### src/rtl/debug_cmd_decoder.sv
// ASCII-hex debug command line decoder: "Waadd\n" writes, "Raa\n" reads, CR ignored.
// Optional inter-byte timeout abort, compiled in when DEBUG_CMD_TIMEOUT_EN is defined.
module debug_cmd_decoder #(
    parameter int                             TIMEOUT_TICKS_WIDTH = 24,
    parameter logic [TIMEOUT_TICKS_WIDTH-1:0] TIMEOUT_TICKS       = 24'd2200000
) (
    input  logic       clk_in,
    input  logic       reset,
    input  logic [7:0] rx_data,
    input  logic       rx_valid,
    output logic       cmd_wr,
    output logic       cmd_rd,
    output logic [7:0] cmd_addr,
    output logic [7:0] cmd_data,
    output logic       cmd_error,
    output logic [7:0] status,
    output logic       busy
);

    // state   | meaning
    // IDLE    | waiting for 'W'/'R' or an empty line
    // ADDR_HI | expecting high address nibble
    // ADDR_LO | expecting low address nibble
    // DATA_HI | expecting high data nibble (write only)
    // DATA_LO | expecting low data nibble (write only)
    // TERM    | expecting the terminating LF
    // DRAIN   | discarding a rejected line up to its LF
    localparam logic [2:0] IDLE    = 3'd0;
    localparam logic [2:0] ADDR_HI = 3'd1;
    localparam logic [2:0] ADDR_LO = 3'd2;
    localparam logic [2:0] DATA_HI = 3'd3;
    localparam logic [2:0] DATA_LO = 3'd4;
    localparam logic [2:0] TERM    = 3'd5;
    localparam logic [2:0] DRAIN   = 3'd6;

    localparam logic [7:0] CH_LF = 8'h0A;
    localparam logic [7:0] CH_CR = 8'h0D;

    logic [2:0] state_q, state_d;
    logic       is_write_q, is_write_d;
    logic [7:0] addr_sh_q, addr_sh_d;
    logic [7:0] data_sh_q, data_sh_d;
    logic [7:0] cmd_addr_q, cmd_addr_d;
    logic [7:0] cmd_data_q, cmd_data_d;
    logic       cmd_wr_q, cmd_wr_d;
    logic       cmd_rd_q, cmd_rd_d;
    logic       cmd_error_q, cmd_error_d;
    logic [3:0] acc_cnt_q, acc_cnt_d;
    logic [3:0] err_cnt_q, err_cnt_d;
    logic       tmo_fire;

    logic       hex_ok;
    logic [3:0] hex_nib;
    logic       is_cmd_w;
    logic       is_cmd_r;

    always_comb begin
        hex_ok  = 1'b1;
        hex_nib = 4'd0;
        if (rx_data >= 8'h30 && rx_data <= 8'h39) begin
            hex_nib = rx_data[3:0];
        end else if ((rx_data >= 8'h41 && rx_data <= 8'h46) ||
                     (rx_data >= 8'h61 && rx_data <= 8'h66)) begin
            hex_nib = rx_data[3:0] + 4'd9;
        end else begin
            hex_ok = 1'b0;
        end
        is_cmd_w = (rx_data == 8'h57) || (rx_data == 8'h77);
        is_cmd_r = (rx_data == 8'h52) || (rx_data == 8'h72);
    end

`ifdef DEBUG_CMD_TIMEOUT_EN
    logic [TIMEOUT_TICKS_WIDTH-1:0] tmo_cnt_q, tmo_cnt_d;

    always_comb begin
        tmo_fire  = (state_q != IDLE) && !rx_valid && (tmo_cnt_q == TIMEOUT_TICKS);
        tmo_cnt_d = tmo_cnt_q + TIMEOUT_TICKS_WIDTH'(1);
        if (state_q == IDLE || rx_valid || tmo_fire) begin
            tmo_cnt_d = '0;
        end
    end

    always_ff @(posedge clk_in or negedge reset) begin
        if (!reset) begin
            tmo_cnt_q <= '0;
        end else begin
            tmo_cnt_q <= tmo_cnt_d;
        end
    end
`else
    assign tmo_fire = 1'b0;

    // Timeout parameters only matter when the abort path is compiled in.
    if (TIMEOUT_TICKS_WIDTH < 1 || TIMEOUT_TICKS == '0) begin : g_tmo_unused
    end
`endif

    always_comb begin
        state_d     = state_q;
        is_write_d  = is_write_q;
        addr_sh_d   = addr_sh_q;
        data_sh_d   = data_sh_q;
        cmd_addr_d  = cmd_addr_q;
        cmd_data_d  = cmd_data_q;
        cmd_wr_d    = 1'b0;
        cmd_rd_d    = 1'b0;
        cmd_error_d = 1'b0;
        acc_cnt_d   = acc_cnt_q;

        if (rx_valid && rx_data != CH_CR) begin
            case (state_q)
                IDLE: begin
                    if (is_cmd_w || is_cmd_r) begin
                        is_write_d = is_cmd_w;
                        state_d    = ADDR_HI;
                    end else if (rx_data != CH_LF) begin
                        cmd_error_d = 1'b1;
                        state_d     = DRAIN;
                    end
                end
                ADDR_HI, ADDR_LO, DATA_HI, DATA_LO: begin
                    if (hex_ok) begin
                        case (state_q)
                            ADDR_HI: begin
                                addr_sh_d[7:4] = hex_nib;
                                state_d        = ADDR_LO;
                            end
                            ADDR_LO: begin
                                addr_sh_d[3:0] = hex_nib;
                                state_d        = is_write_q ? DATA_HI : TERM;
                            end
                            DATA_HI: begin
                                data_sh_d[7:4] = hex_nib;
                                state_d        = DATA_LO;
                            end
                            default: begin
                                data_sh_d[3:0] = hex_nib;
                                state_d        = TERM;
                            end
                        endcase
                    end else begin
                        cmd_error_d = 1'b1;
                        state_d     = (rx_data == CH_LF) ? IDLE : DRAIN;
                    end
                end
                TERM: begin
                    if (rx_data == CH_LF) begin
                        cmd_addr_d = addr_sh_q;
                        if (is_write_q) begin
                            cmd_data_d = data_sh_q;
                            cmd_wr_d   = 1'b1;
                        end else begin
                            cmd_rd_d   = 1'b1;
                        end
                        acc_cnt_d = acc_cnt_q + 4'd1;
                        state_d   = IDLE;
                    end else begin
                        cmd_error_d = 1'b1;
                        state_d     = DRAIN;
                    end
                end
                default: begin
                    if (rx_data == CH_LF) begin
                        state_d = IDLE;
                    end
                end
            endcase
        end else if (tmo_fire) begin
            cmd_error_d = 1'b1;
            state_d     = IDLE;
        end

        err_cnt_d = err_cnt_q;
        if (cmd_error_d && err_cnt_q != 4'hF) begin
            err_cnt_d = err_cnt_q + 4'd1;
        end
    end

    always_ff @(posedge clk_in or negedge reset) begin
        if (!reset) begin
            state_q     <= IDLE;
            is_write_q  <= 1'b0;
            addr_sh_q   <= 8'd0;
            data_sh_q   <= 8'd0;
            cmd_addr_q  <= 8'd0;
            cmd_data_q  <= 8'd0;
            cmd_wr_q    <= 1'b0;
            cmd_rd_q    <= 1'b0;
            cmd_error_q <= 1'b0;
            acc_cnt_q   <= 4'd0;
            err_cnt_q   <= 4'd0;
        end else begin
            state_q     <= state_d;
            is_write_q  <= is_write_d;
            addr_sh_q   <= addr_sh_d;
            data_sh_q   <= data_sh_d;
            cmd_addr_q  <= cmd_addr_d;
            cmd_data_q  <= cmd_data_d;
            cmd_wr_q    <= cmd_wr_d;
            cmd_rd_q    <= cmd_rd_d;
            cmd_error_q <= cmd_error_d;
            acc_cnt_q   <= acc_cnt_d;
            err_cnt_q   <= err_cnt_d;
        end
    end

    assign cmd_wr    = cmd_wr_q;
    assign cmd_rd    = cmd_rd_q;
    assign cmd_addr  = cmd_addr_q;
    assign cmd_data  = cmd_data_q;
    assign cmd_error = cmd_error_q;
    assign status    = {err_cnt_q, acc_cnt_q};
    assign busy      = (state_q != IDLE);

endmodule

### config.mk
export PLATFORM = ihp-sg13g2
export DESIGN_NAME = debug_cmd_decoder
export DESIGN_NICKNAME = d
export VERILOG_FILES = /design/src/rtl/debug_cmd_decoder.sv
export SDC_FILE = /design/constraint.sdc
export NUM_CORES = 1
export LEC_CHECK = 0
export ABC_AREA = 1
export BUFFER_PORTS_ARGS = -buffer_cell sg13g2_buf_4
export CELL_PAD_IN_SITES_DETAIL_PLACEMENT = 1
export CELL_PAD_IN_SITES_GLOBAL_PLACEMENT = 2
export CORE_AREA = 25 25 127 130
export DETAILED_ROUTE_END_ITERATION = 8
export DIE_AREA = 0 0 152 155
export GPL_ROUTABILITY_DRIVEN = 0
export PLACE_DENSITY = 0.95
export SETUP_SLACK_MARGIN = 0.3
export SLEW_MARGIN = 15
export SYNTH_ARGS = -nofsm -noshare
export SYNTH_HDL_FRONTEND = slang
export SYNTH_SLANG_ARGS = --single-unit
### constraint.sdc
create_clock -name clk_in -period 2.2 [get_ports clk_in]
set_input_delay 0.44 -clock clk_in [delete_from_list [all_inputs] [get_ports clk_in]]
set_output_delay 0.44 -clock clk_in [all_outputs]
set_load 0.02 [all_outputs]
==> impl_metrics.prom, run 1 <==
# TYPE chip_impl_metric gauge
chip_impl_metric{name="p_per_area",unit="mW/mm2"} 456.4
chip_impl_metric{name="crit_required",unit="ns"} 2.31
chip_impl_info{name="min_path_type",value="reg2reg"} 1
chip_impl_metric{name="maxSlewHeadroom",unit=""} 0.8888
chip_impl_metric{name="dr_total_vias",unit=""} 1664
chip_impl_metric{name="placementRows",unit=""} 27
chip_impl_metric{name="post_cts.resized_instances",unit=""} 0
chip_impl_metric{name="syn_area_per_cell",unit="um2"} 17.62
chip_impl_metric{name="compound_gate_portion_of_the_synthesized_area",unit=""} 0.07843
chip_impl_info{name="leading_post_synthesis_cells_by_cell_area",value="dfrbpq_1 (58%), nand2_1 (6.9%), mux2_1 (6.3%)"} 1
chip_impl_metric{name="synth.yosys.warnings",unit=""} 1
chip_impl_info{name="start_kind",value="input port"} 1
chip_impl_metric{name="grt_antenna_before_repair",unit=""} 0
chip_impl_metric{name="hpwl",unit="um"} 6000
chip_impl_metric{name="cts-root-to-sink-buffers",unit=""} 2
chip_impl_metric{name="report.final.setup_viol",unit=""} 0
chip_impl_metric{name="global_route.overflow_total",unit=""} 0
chip_impl_metric{name="slew_violations",unit=""} 0
chip_impl_metric{name="vdd_ir_drop_max",unit="uV"} 3444
chip_impl_metric{name="area_of_the_die",unit="mm2"} 0.02356
chip_impl_info{name="worst-setup-path-type",value="in2reg"} 1
chip_impl_metric{name="finalSetupTns",unit="ns"} 0
chip_impl_metric{name="place_area",unit="mm2"} 0.004580
chip_impl_metric{name="drt_first_pass_iters",unit=""} 4
chip_impl_metric{name="xor_xnor_cell_area_share_of_the_yosys_netlist",unit=""} 0.01451
chip_impl_metric{name="clock_latency",unit="ns"} 0.23
chip_impl_metric{name="grt_util_all_layers",unit=""} 0.04544
chip_impl_metric{name="clk_pin_slew",unit="ns"} 0.04
chip_impl_metric{name="syn-instance-count",unit=""} 227
chip_impl_metric{name="drv_fanout",unit=""} 0
chip_impl_metric{name="achievable-frequency",unit="GHz"} 0.6986
chip_impl_metric{name="crit_fanout",unit=""} 6
chip_impl_metric{name="die_w",unit="um"} 152
chip_impl_metric{name="synthSimpleGateAreaFrac",unit=""} 0.2109
chip_impl_info{name="cp-end-kind",value="flop"} 1
chip_impl_metric{name="grt_max_degree",unit=""} 9
chip_impl_metric{name="cts.hold.buffers_added",unit=""} 0
chip_impl_info{name="outcome",value="complete, no violations"} 1
chip_impl_metric{name="final_area",unit="mm2"} 0.004716
chip_impl_metric{name="cts_buffers",unit=""} 9
chip_impl_metric{name="mappedNetlistArea",unit="mm2"} 0.004001
chip_impl_metric{name="tap_cells",unit=""} 0
chip_impl_metric{name="power_leakage",unit="nW"} 349.8
chip_impl_metric{name="num-fill-cells",unit=""} 721
chip_impl_info{name="yosys.area.top_type",value="dfrbpq_1"} 1
chip_impl_metric{name="initialDrtViolationCount",unit=""} 88
chip_impl_metric{name="areaGrowthSynthToFinish",unit="%"} 17.87
chip_impl_metric{name="route.detailed.drc",unit=""} 0
chip_impl_metric{name="io_pins",unit=""} 39
chip_impl_metric{name="htreeDepth",unit=""} 3
chip_impl_metric{name="synthDominantCellAreaShare",unit=""} 0.5755
chip_impl_metric{name="post_cts_repair_setup_buffers",unit=""} 0
chip_impl_info{name="main_combinational_cell_family_by_area_after_synthesis",value="simple AND/OR/NAND/NOR gates"} 1
chip_impl_metric{name="antenna_cells_inserted",unit=""} 0
chip_impl_info{name="tritoncts",value="built"} 1
chip_impl_metric{name="synth_sequential_area_ratio",unit=""} 0.5755
chip_impl_metric{name="layout_worst_path_cycle_share",unit=""} 0.6506
chip_impl_info{name="unrepaired_setup_endpoints_after_global_routing",value="no"} 1
chip_impl_metric{name="final_core_utilization",unit=""} 0.4562
chip_impl_info{name="synth.cells.most_frequent",value="dfrbpq_1 (47), nand2_1 (38), inv_1 (23), o21ai_1 (16), nor2_1 (15)"} 1
chip_impl_metric{name="worst-endpoint-arrival",unit="ns"} 1.54
chip_impl_metric{name="clkSinkCount",unit=""} 47
chip_impl_info{name="yosysMostFrequentCell",value="dfrbpq_1"} 1
chip_impl_metric{name="post_drt_via_cell_ratio",unit=""} 5.880
chip_impl_metric{name="drive_gt1_frac",unit=""} 0.2438
chip_impl_metric{name="num-nets-final",unit=""} 295
chip_impl_metric{name="grt_pass1_vias",unit=""} 1777
chip_impl_metric{name="routed_wire_length_per_instance",unit="um"} 26.06
chip_impl_info{name="dominantRegCellSynth",value="dfrbpq_1"} 1
chip_impl_metric{name="max_cap_violations",unit=""} 0
chip_impl_metric{name="initial_utilization",unit=""} 0.3870
chip_impl_metric{name="finalClockSkew",unit="ns"} 0.004650
chip_impl_metric{name="post_synth_mux_area_share",unit=""} 0.06349
chip_impl_metric{name="synth.ff_latch_count",unit=""} 47
chip_impl_metric{name="dieHeight",unit="um"} 155
chip_impl_metric{name="grt_pass1_wl",unit="um"} 11950
chip_impl_metric{name="ant_nets",unit=""} 0
chip_impl_metric{name="synth_cell_type_count",unit=""} 28
chip_impl_metric{name="worstMarginPinSlew",unit="ns"} 0.2788
chip_impl_metric{name="io_buffer_count",unit=""} 38
chip_impl_metric{name="detail_route.wirelength",unit="um"} 7374
chip_impl_metric{name="fp.coreArea",unit="mm2"} 0.01034
chip_impl_metric{name="report.final.hold_viol_count",unit=""} 0
chip_impl_metric{name="whs",unit="ns"} 0.2850
chip_impl_metric{name="syn-num-nets",unit=""} 238
chip_impl_info{name="cts.root.buffer_cell",value="buf_4"} 1
chip_impl_metric{name="layout_min_cycle_time",unit="ns"} 1.431
worst max-delay path, stage by stage:
cell and delay (ns):
buf_4 0.07, inv_4 0.03, nand2_2 0.05, nor3_2 0.13, nand2_2 0.14, nor2_2 0.08, nand2_2 0.12, inv_2 0.07
nand2_2 0.09, buf_1 0.17, mux2_1 0.17
stage by stage:
step	std cells	total power, mW	setup slack, ns
2_1_floorplan	227	1.684	0.8895
3_3_place_gp	273	1.822	0.5819
3_5_place_dp	273	1.840	0.5167
4_1_cts	283	2.169	0.7769
5_1_grt	283	2.262	0.6615
6_report	283	2.152	0.7687
cell families (layout without fill, tap and decap cells):
| kind of cell | after synthesis | in the layout |
|---|---|---|
| multiplexers | 14 | 14 |
| buffers and inverters | 32 | 88 |
| AO/OA/AOI/OAI | 33 | 33 |
| XOR/XNOR | 4 | 4 |
| AND/OR/NAND/NOR | 97 | 97 |
| flip-flops | 47 | 47 |
layout by cell type, fill, tap and decap left out, types with 3 or more instances in the layout:
master,n
nand2b_1,3
buf_4,47
nor2_1,15
nand2_2,8
dfrbpq_1,47
nand3_1,9
nand4_1,4
o21ai_1,16
nand2_1,38
nor2b_1,3
inv_1,24
xnor2_1,3
inv_2,4
buf_1,11
nor3_1,7
mux2_1,14
a21oi_1,12
a22oi_1,3
nor3_2,3
registers in the layout (all words and copies together), names as in the netlist:
| name | count |
|---|---|
| addr_sh_q | 8 |
| cmd_addr | 8 |
| cmd_data | 8 |
| data_sh_q | 8 |
| acc_cnt_q | 4 |
| err_cnt_q | 4 |
| state_q | 3 |
| cmd_error | 1 |
| cmd_rd | 1 |
| cmd_wr | 1 |
| is_write_q | 1 |
layer usage:
metal / global-route usage / wire length, um
Metal2: 0.1249 / 4252
Metal4: 0 / 78
Metal3: 0.06450 / 3043
Metal5: 0 / 0
final cells by class:
class	instances	area, um2	share of cell area
clock buffers	9	130.6	0.02770
clock inverters	1	5.443	0.001154
inverters	29	176.0	0.03732
multi-input cells	148	1470	0.3117
flip-flops and latches	47	2302	0.4883
repair buffers	49	631.4	0.1339
power by group:
group / switching (mW) / internal [mW]
Sequential: 0.0747 / 1.36
Combinational: 0.220 / 0.166
Clock: 0.174 / 0.151
path summary, 6_finish.rpt:
kind | cells past startpoint | endpoint | from | slack (ns)
max in group asynchronous | 3 | err_cnt_q[1]$_DFFE_PN0P_ | reset | 1.31
setup / recovery | 11 | cmd_data[6]$_DFFE_PN0P_ | rx_data[4] | 0.77
setup reg to reg | 9 | cmd_data[6]$_DFFE_PN0P_ | state_q[2]$_DFFE_PN0P_ | 0.83
hold reg to reg | 1 | acc_cnt_q[3]$_DFFE_PN0P_ | acc_cnt_q[3]$_DFFE_PN0P_ | 0.28
min in group asynchronous | 1 | state_q[0]$_DFFE_PN0P_ | reset | 0.42
hold / removal | 1 | acc_cnt_q[3]$_DFFE_PN0P_ | acc_cnt_q[3]$_DFFE_PN0P_ | 0.28
Note: power is estimated with default switching activity, not from simulation.
==> inputs of run 2 (changes only) <==
Settings changed: CORE_AREA 25 25 127 130 to 25 25 135 138, DIE_AREA 0 0 152 155 to 0 0 160 163, PLACE_DENSITY 0.95 to 0.88.
Clock period 2.2 ns to 1.2 ns, I/O delays scaled along.
==> run 2 against run 1 <==
Critical path depth shrank 1. Worst setup slack lost 0.65 ns. Register-to-register slack lost 0.71 ns. Cell area grew 21%. Non-clock buffer count grew 66. Die area grew 11%. Highest routed layer unchanged. Via count grew 16%. Final cell count grew 23%.
==> impl_metrics.prom, run 2 (same netlist as run 1, synthesis figures left out) <==
# TYPE chip_impl_metric gauge
chip_impl_info{name="rr_endpoint",value="err_cnt_q[1]$_DFFE_PN0P_"} 1
chip_impl_metric{name="p_int",unit="mW"} 3.333
chip_impl_info{name="min_path_type",value="in2async"} 1
chip_impl_metric{name="areaGrowthSynthToFinish",unit="%"} 43.04
chip_impl_metric{name="report.final.setup_viol",unit=""} 0
chip_impl_metric{name="die_w",unit="um"} 160
chip_impl_metric{name="grt_antenna_before_repair",unit=""} 0
chip_impl_metric{name="detailroute.wirelength.metal4",unit="um"} 93
chip_impl_info{name="worst_r2r_startpoint",value="state_q[2]$_DFFE_PN0P_"} 1
chip_impl_metric{name="final_core_utilization",unit=""} 0.4770
chip_impl_info{name="crit_path_max_delay_cell_type",value="dfrbpq_2"} 1
chip_impl_info{name="commonest_non_fill_non_tap_cell_in_the_layout",value="buf_1"} 1
chip_impl_metric{name="crit_required",unit="ns"} 1.30
chip_impl_metric{name="area_of_the_die",unit="mm2"} 0.02608
chip_impl_metric{name="worst-endpoint-arrival",unit="ns"} 1.18
chip_impl_metric{name="p_per_area",unit="mW/mm2"} 758.8
chip_impl_metric{name="tap_cells",unit=""} 0
chip_impl_info{name="tritoncts",value="built"} 1
chip_impl_metric{name="drv_fanout",unit=""} 0
chip_impl_metric{name="global_route.overflow_total",unit=""} 0
chip_impl_metric{name="post_drt_via_cell_ratio",unit=""} 5.521
chip_impl_metric{name="cts.hold.buffers_added",unit=""} 0
chip_impl_metric{name="placed_cells",unit=""} 303
chip_impl_metric{name="placementRows",unit=""} 29
chip_impl_metric{name="power_leakage",unit="nW"} 399.4
chip_impl_info{name="cp-end-kind",value="flop"} 1
chip_impl_metric{name="achievable-frequency",unit="GHz"} 0.9245
chip_impl_metric{name="grt_util_all_layers",unit=""} 0.04295
chip_impl_metric{name="share_comb_of_total_power",unit=""} 0.252
chip_impl_metric{name="dieHeight",unit="um"} 163
chip_impl_metric{name="clock_latency",unit="ns"} 0.22
chip_impl_metric{name="slew_violations",unit=""} 0
chip_impl_info{name="cts.root.buffer_cell",value="buf_4"} 1
chip_impl_metric{name="vdd_ir_drop_max",unit="uV"} 10130
chip_impl_metric{name="ant_nets",unit=""} 0
chip_impl_info{name="crit_path_cell_trace",value="inv_4 > buf_1 > nor3_2 > nor2_2 > nand2b_1 > nand2_1 > nand2_2 > nand3_1 > nand2_1 > nand2_1"} 1
chip_impl_metric{name="detail_route.wirelength",unit="um"} 8478
chip_impl_metric{name="cts_buffers",unit=""} 9
chip_impl_metric{name="antenna_cells_inserted",unit=""} 0
chip_impl_metric{name="layout.cells.non_filler",unit=""} 349
chip_impl_metric{name="post-route-worst-setup-slack",unit="ns"} 0.1184
chip_impl_metric{name="pre_cts_slack",unit="ns"} -0.09936
chip_impl_metric{name="initial_utilization",unit=""} 0.3335
chip_impl_metric{name="fp.coreArea",unit="mm2"} 0.01200
chip_impl_metric{name="htreeDepth",unit=""} 3
chip_impl_metric{name="power.switching_fraction",unit=""} 0.2322
chip_impl_metric{name="worstMarginPinSlew",unit="ns"} 0.2410
chip_impl_info{name="start_kind",value="flop"} 1
chip_impl_metric{name="power.clock.fraction",unit=""} 0.136
chip_impl_info{name="unrepaired_setup_endpoints_after_global_routing",value="yes"} 1
chip_impl_metric{name="num-fill-cells",unit=""} 807
chip_impl_info{name="worst_path_most_repeated_cell",value="nand2_1"} 1
chip_impl_info{name="layout_common_cells",value="buf_1 (58), dfrbpq_1 (43), buf_4 (42), nand2_1 (27), nand2_2 (19)"} 1
chip_impl_info{name="worst-setup-path-type",value="reg2reg"} 1
chip_impl_metric{name="reg2reg_setup_slack",unit="ns"} 0.12
chip_impl_metric{name="layout_min_cycle_time",unit="ns"} 1.082
chip_impl_metric{name="metal2Wirelength",unit="um"} 5074
chip_impl_metric{name="finalClockSkew",unit="ns"} 0.006825
chip_impl_metric{name="route.detailed.drc",unit=""} 0
chip_impl_metric{name="report.final.hold_viol_count",unit=""} 0
chip_impl_metric{name="drt_first_pass_iters",unit=""} 4
chip_impl_metric{name="worst-path-buf-inv",unit=""} 2
chip_impl_metric{name="layout_worst_path_cycle_share",unit=""} 0.9014
chip_impl_metric{name="cts-root-to-sink-buffers",unit=""} 2
chip_impl_metric{name="route.metal3.wl",unit="um"} 3309
chip_impl_metric{name="reg2regPathDepth",unit=""} 10
chip_impl_metric{name="initialDrtViolationCount",unit=""} 67
chip_impl_metric{name="drive_gt1_frac",unit=""} 0.3639
chip_impl_metric{name="clk_pin_slew",unit="ns"} 0.05
chip_impl_metric{name="grt_pass1_wl",unit="um"} 12860
chip_impl_metric{name="grt_pass1_vias",unit=""} 1959
chip_impl_metric{name="grt_max_degree",unit=""} 9
chip_impl_metric{name="power.sequential.fraction",unit=""} 0.612
chip_impl_info{name="crit_family",value="simple AND/OR/NAND/NOR gates"} 1
chip_impl_metric{name="max_cap_violations",unit=""} 0
chip_impl_metric{name="io_pins",unit=""} 39
chip_impl_metric{name="clkSinkCount",unit=""} 47
chip_impl_metric{name="maxSlewHeadroom",unit=""} 0.9039
chip_impl_metric{name="dr_total_vias",unit=""} 1927
chip_impl_metric{name="net-switching-power",unit="mW"} 1.009
chip_impl_metric{name="io_buffer_count",unit=""} 38
chip_impl_metric{name="hpwl",unit="um"} 6104
chip_impl_metric{name="num-nets-final",unit=""} 361
chip_impl_metric{name="critical_path.max_stage_delay",unit="ns"} 0.21
chip_impl_metric{name="routed_wire_length_per_instance",unit="um"} 24.29
chip_impl_metric{name="crit_fanout",unit=""} 4
chip_impl_metric{name="whs",unit="ns"} 0.2262
chip_impl_info{name="outcome",value="complete, no violations"} 1
==> run 2: cell types whose count changed in the layout (fill, tap and decap cells not counted), moves of 8 or more <==
cell and delta:
buf_8 +10, nand2_1 -11, nand2_2 +11, inv_1 -8
buf_1 +47, nor2_2 +8, nor2_1 -8, buf_2 +9
==> run 2: metal layers <==
layer   global-route usage  vias to the layer above  part of all wire
Metal1                   -                     1025                 -
Metal2              0.1143                      884              0.60
Metal3             0.06380                       18              0.39
Metal4                   0                        0             0.011
Metal5                   0                        -                 0
==> run 2: worst reg2reg max path, stage delays in order, from the launching register on <==
cell and delay, ns:
dfrbpq_2 0.21, inv_4 0.04, buf_1 0.08, nor3_2 0.11, nor2_2 0.07, nand2b_1 0.07, nand2_1 0.07, nand2_2 0.06
nand3_1 0.12, nand2_1 0.07, nand2_1 0.06
==> run 2: how the worst max path moves through the flow <==
stage,cells past startpoint,end,slack (ns),from
2_1_floorplan,10,cmd_data[0]$_DFFE_PN0P_,0.1,rx_data[4]
3_3_place_gp,12,err_cnt_q[2]$_DFFE_PN0P_,-0.07,rx_data[2]
3_5_place_dp,12,err_cnt_q[2]$_DFFE_PN0P_,-0.1,rx_data[2]
4_1_cts,9,cmd_data[2]$_DFFE_PN0P_,0.17,state_q[0]$_DFFE_PN0P_
5_1_grt,10,err_cnt_q[1]$_DFFE_PN0P_,0.04,state_q[2]$_DFFE_PN0P_
6_report,10,err_cnt_q[1]$_DFFE_PN0P_,0.12,state_q[2]$_DFFE_PN0P_
==> run 2: stage by stage <==
step	total power, mW	area [um2]	setup TNS, ns
after CTS	4.145	5342	0
final	4.342	5723	0
after global routing	4.570	5723	0
after floorplan	3.102	4039	0
after global placement	3.400	4877	-0.4623
after detailed placement	3.426	4877	-1.187
==> run 2: cell type report <==
| type | instances | area, um2 | share of cell area |
|---|---|---|---|
| Clock buffer | 9 | 130.6 | 0.02283 |
| Clock inverter | 1 | 5.443 | 0.0009512 |
| Inverter | 29 | 234.1 | 0.04090 |
| Multi-Input combinational cell | 148 | 1598 | 0.2793 |
| Sequential cell | 47 | 2310 | 0.4036 |
| Timing Repair Buffer | 115 | 1444 | 0.2524 |
==> run 2: what timing repair did <==
item                       4_1_cts  5_1_grt
setup buffers                   14       22
gates resized for setup         37       35
setup endpoints to repair       48       50
pin swaps                        4       17
==> run 2: power by group through the flow <==
stage	clock [mW]	combinational [mW]	sequential [mW]
finish	0.589	1.09	2.66
global route	0.671	1.22	2.68
CTS	0.616	0.882	2.65
detailed placement	0	0.772	2.65
global placement	0	0.749	2.65
floorplan	0	0.447	2.65
==> inputs of run 3 (changes only) <==
Settings changed: BUFFER_PORTS_ARGS -buffer_cell sg13g2_buf_4 to default, CORE_AREA 25 25 135 138 to 25 25 125 128, DIE_AREA 0 0 160 163 to 0 0 150 153, DONT_BUFFER_PORTS from default to 1, PLACE_DENSITY 0.88 to 0.91.
Clock period 1.2 ns to 1.05 ns, I/O delays scaled along.
==> run 3 against run 2 <==
The flow now finishes with violations (setup timing). Hold slack worse by 0.14 ns. Combinational power up 19%. Total power increased by 18%. Final cell count is 10% lower. Core utilization increased by 3.9 points. Via count down 6.6%. Highest routed layer unchanged. Clock power rose by 32%. Clock-buffer cell count rose by 6. Worst setup slack worse by 0.19 ns. Maximum frequency shrank 3.9%. Die area is 12% lower. Clock skew barely moved.
==> impl_metrics.prom, run 3 (same netlist as run 1, synthesis figures left out) <==
# TYPE chip_impl_metric gauge
chip_impl_metric{name="grt_util_all_layers",unit=""} 0.04955
chip_impl_metric{name="grt_pass1_wl",unit="um"} 12560
chip_impl_metric{name="die_w",unit="um"} 150
chip_impl_metric{name="route.detailed.drc",unit=""} 0
chip_impl_metric{name="layout_worst_path_cycle_share",unit=""} 1.072
chip_impl_info{name="outcome",value="finished with violations"} 1
chip_impl_metric{name="global_route.overflow_total",unit=""} 0
chip_impl_metric{name="cts.hold.buffers_added",unit=""} 0
chip_impl_metric{name="critical_path.max_stage_delay",unit="ns"} 0.22
chip_impl_metric{name="dieHeight",unit="um"} 153
chip_impl_metric{name="drv_fanout",unit=""} 0
chip_impl_metric{name="final_area",unit="mm2"} 0.005042
chip_impl_metric{name="drive_gt1_frac",unit=""} 0.3131
chip_impl_metric{name="cts_buffers",unit=""} 9
chip_impl_metric{name="routed_wire_length_per_instance",unit="um"} 26.50
chip_impl_metric{name="initialDrtViolationCount",unit=""} 105
chip_impl_metric{name="report.final.hold_viol_count",unit=""} 0
chip_impl_metric{name="placementRows",unit=""} 26
chip_impl_metric{name="max_cap_violations",unit=""} 0
chip_impl_metric{name="area_of_the_die",unit="mm2"} 0.02295
chip_impl_info{name="cp-end-kind",value="flop"} 1
chip_impl_metric{name="power_leakage",unit="nW"} 288.5
chip_impl_info{name="layout_common_cells",value="buf_1 (58), dfrbpq_1 (38), nand2_1 (28), nand2_2 (18), o21ai_1 (16)"} 1
chip_impl_info{name="commonest_non_fill_non_tap_cell_in_the_layout",value="buf_1"} 1
chip_impl_metric{name="place_area",unit="mm2"} 0.004476
chip_impl_metric{name="post-route-worst-setup-slack",unit="ns"} -0.07598
chip_impl_info{name="min_path_type",value="in2async"} 1
chip_impl_metric{name="io_pins",unit=""} 39
chip_impl_metric{name="cts-root-to-sink-buffers",unit=""} 2
chip_impl_metric{name="layout_min_cycle_time",unit="ns"} 1.126
chip_impl_info{name="crit_family",value="simple AND/OR/NAND/NOR gates"} 1
chip_impl_metric{name="grt_max_degree",unit=""} 48
chip_impl_metric{name="worst-endpoint-arrival",unit="ns"} 1.23
chip_impl_info{name="crit_path_cell_trace",value="buf_2 > inv_1 > nor3_2 > nor2_2 > nand2b_1 > nand2_2 > nand2_2 > buf_2 > nand2_2 > o21ai_1"} 1
chip_impl_metric{name="tap_cells",unit=""} 0
chip_impl_metric{name="num-fill-cells",unit=""} 669
chip_impl_metric{name="io_buffer_count",unit=""} 0
chip_impl_metric{name="achievable-frequency",unit="GHz"} 0.8881
chip_impl_metric{name="areaGrowthSynthToFinish",unit="%"} 26.03
chip_impl_metric{name="crit_required",unit="ns"} 1.15
chip_impl_metric{name="initial_utilization",unit=""} 0.4097
chip_impl_metric{name="clock_latency",unit="ns"} 0.23
chip_impl_metric{name="area_of_the_multi_input_gates",unit="mm2"} 0.001595
chip_impl_metric{name="worst-path-buf-inv",unit=""} 3
chip_impl_info{name="violated_checks",value="setup timing"} 1
chip_impl_metric{name="reg2reg_setup_slack",unit="ns"} -0.08
chip_impl_metric{name="worstMarginPinSlew",unit="ns"} 0.2616
chip_impl_metric{name="detailroute.wirelength.metal4",unit="um"} 93
chip_impl_metric{name="pre_cts_slack",unit="ns"} -0.1073
chip_impl_info{name="start_kind",value="flop"} 1
chip_impl_metric{name="dr_total_vias",unit=""} 1800
chip_impl_metric{name="htreeDepth",unit=""} 3
chip_impl_metric{name="p_per_area",unit="mW/mm2"} 1013
chip_impl_metric{name="clkSinkCount",unit=""} 47
chip_impl_metric{name="grt_antenna_before_repair",unit=""} 0
chip_impl_info{name="worst-setup-path-type",value="reg2reg"} 1
chip_impl_metric{name="route.metal3.wl",unit="um"} 3507
chip_impl_metric{name="report.final.setup_viol",unit=""} 20
chip_impl_info{name="crit_path_max_delay_cell_type",value="dfrbpq_2"} 1
chip_impl_metric{name="crit_fanout",unit=""} 5
chip_impl_metric{name="vdd_ir_drop_max",unit="uV"} 4782
chip_impl_metric{name="clk_pin_slew",unit="ns"} 0.05
chip_impl_metric{name="whs",unit="ns"} 0.08340
chip_impl_info{name="worst_path_most_repeated_cell",value="nand2_2"} 1
chip_impl_metric{name="ant_nets",unit=""} 0
chip_impl_metric{name="maxSlewHeadroom",unit=""} 0.8957
chip_impl_info{name="tritoncts",value="built"} 1
chip_impl_metric{name="detail_route.wirelength",unit="um"} 8295
chip_impl_metric{name="antenna_cells_inserted",unit=""} 0
chip_impl_metric{name="grt_pass1_vias",unit=""} 1872
chip_impl_metric{name="hpwl",unit="um"} 6033
chip_impl_metric{name="drt_first_pass_iters",unit=""} 4
chip_impl_metric{name="post-layout-total-power",unit="mW"} 5.109
chip_impl_metric{name="finalClockSkew",unit="ns"} 0.006688
chip_impl_metric{name="post_drt_via_cell_ratio",unit=""} 5.751
chip_impl_metric{name="metal2Wirelength",unit="um"} 4694
chip_impl_metric{name="num-nets-final",unit=""} 319
chip_impl_metric{name="seqCellArea",unit="mm2"} 0.002319
chip_impl_info{name="cts.root.buffer_cell",value="buf_4"} 1
chip_impl_metric{name="slew_violations",unit=""} 0
chip_impl_info{name="unrepaired_setup_endpoints_after_global_routing",value="yes"} 1
chip_impl_metric{name="fp.coreArea",unit="mm2"} 0.009765
run 3: changes by cell type in the layout (fill, tap and decap cells not counted), sizes merged:
cell,delta
buf,-36
run 3: path summary, 6_finish.rpt:
check,from,to,cells past startpoint
max in group asynchronous,reset,acc_cnt_q[1]$_DFFE_PN0P_,0
hold reg to reg,data_sh_q[3]$_DFFE_PN0P_,data_sh_q[3]$_DFFE_PN0P_,2
setup reg to reg,state_q[1]$_DFFE_PN0P_,err_cnt_q[3]$_DFFE_PN0P_,10
min in group clk_in,rx_data[2],addr_sh_q[2]$_DFFE_PN0P_,2
setup / recovery,state_q[1]$_DFFE_PN0P_,err_cnt_q[3]$_DFFE_PN0P_,10
hold / removal,reset,cmd_data[6]$_DFFE_PN0P_,0
run 3: timing repair:
item,4_1_cts,5_1_grt
pin swaps,8,10
resized for setup,27,30
setup buffers,9,8
setup endpoints to repair,51,54
run 3: report_power, final:
group | switching [mW] | total, mW | internal, mW
Combinational | 0.658 | 1.30 | 0.638
Sequential | 0.154 | 3.03 | 2.88
Clock | 0.397 | 0.779 | 0.382
run 3: final cells by class:
class,count,area share
sequential,47,0.4599
timing repair buffer,73,0.1439
inverter,29,0.04426
clock buffer,15,0.03454
multi-input combinational,148,0.3163
clock inverter,1,0.001080
run 3: per-layer routing:
metal,vias up,part of all wire,track usage
Metal2,829,0.57,0.1293
Metal4,0,0.011,0
Metal3,18,0.42,0.07418
Metal5,-,0,0
Metal1,953,-,-
run 3: stage by stage:
step / TNS (ns) / cells / utilization
floorplan: -0.1941 / 227 / -
global placement: -1.106 / 280 / 0.4584
detailed placement: -2.548 / 280 / 0.4584
CTS: -0.1055 / 305 / 0.4950
global route: -2.590 / 313 / 0.5164
finish: -0.6927 / 313 / 0.5164
run 3: worst reg2reg max path: cells and delay by family (launching register included):
kind            cells  stage delay (ns)
simple gates        6             0.45
flops               1             0.22
buf+inv             3             0.26
compound gates      1             0.09
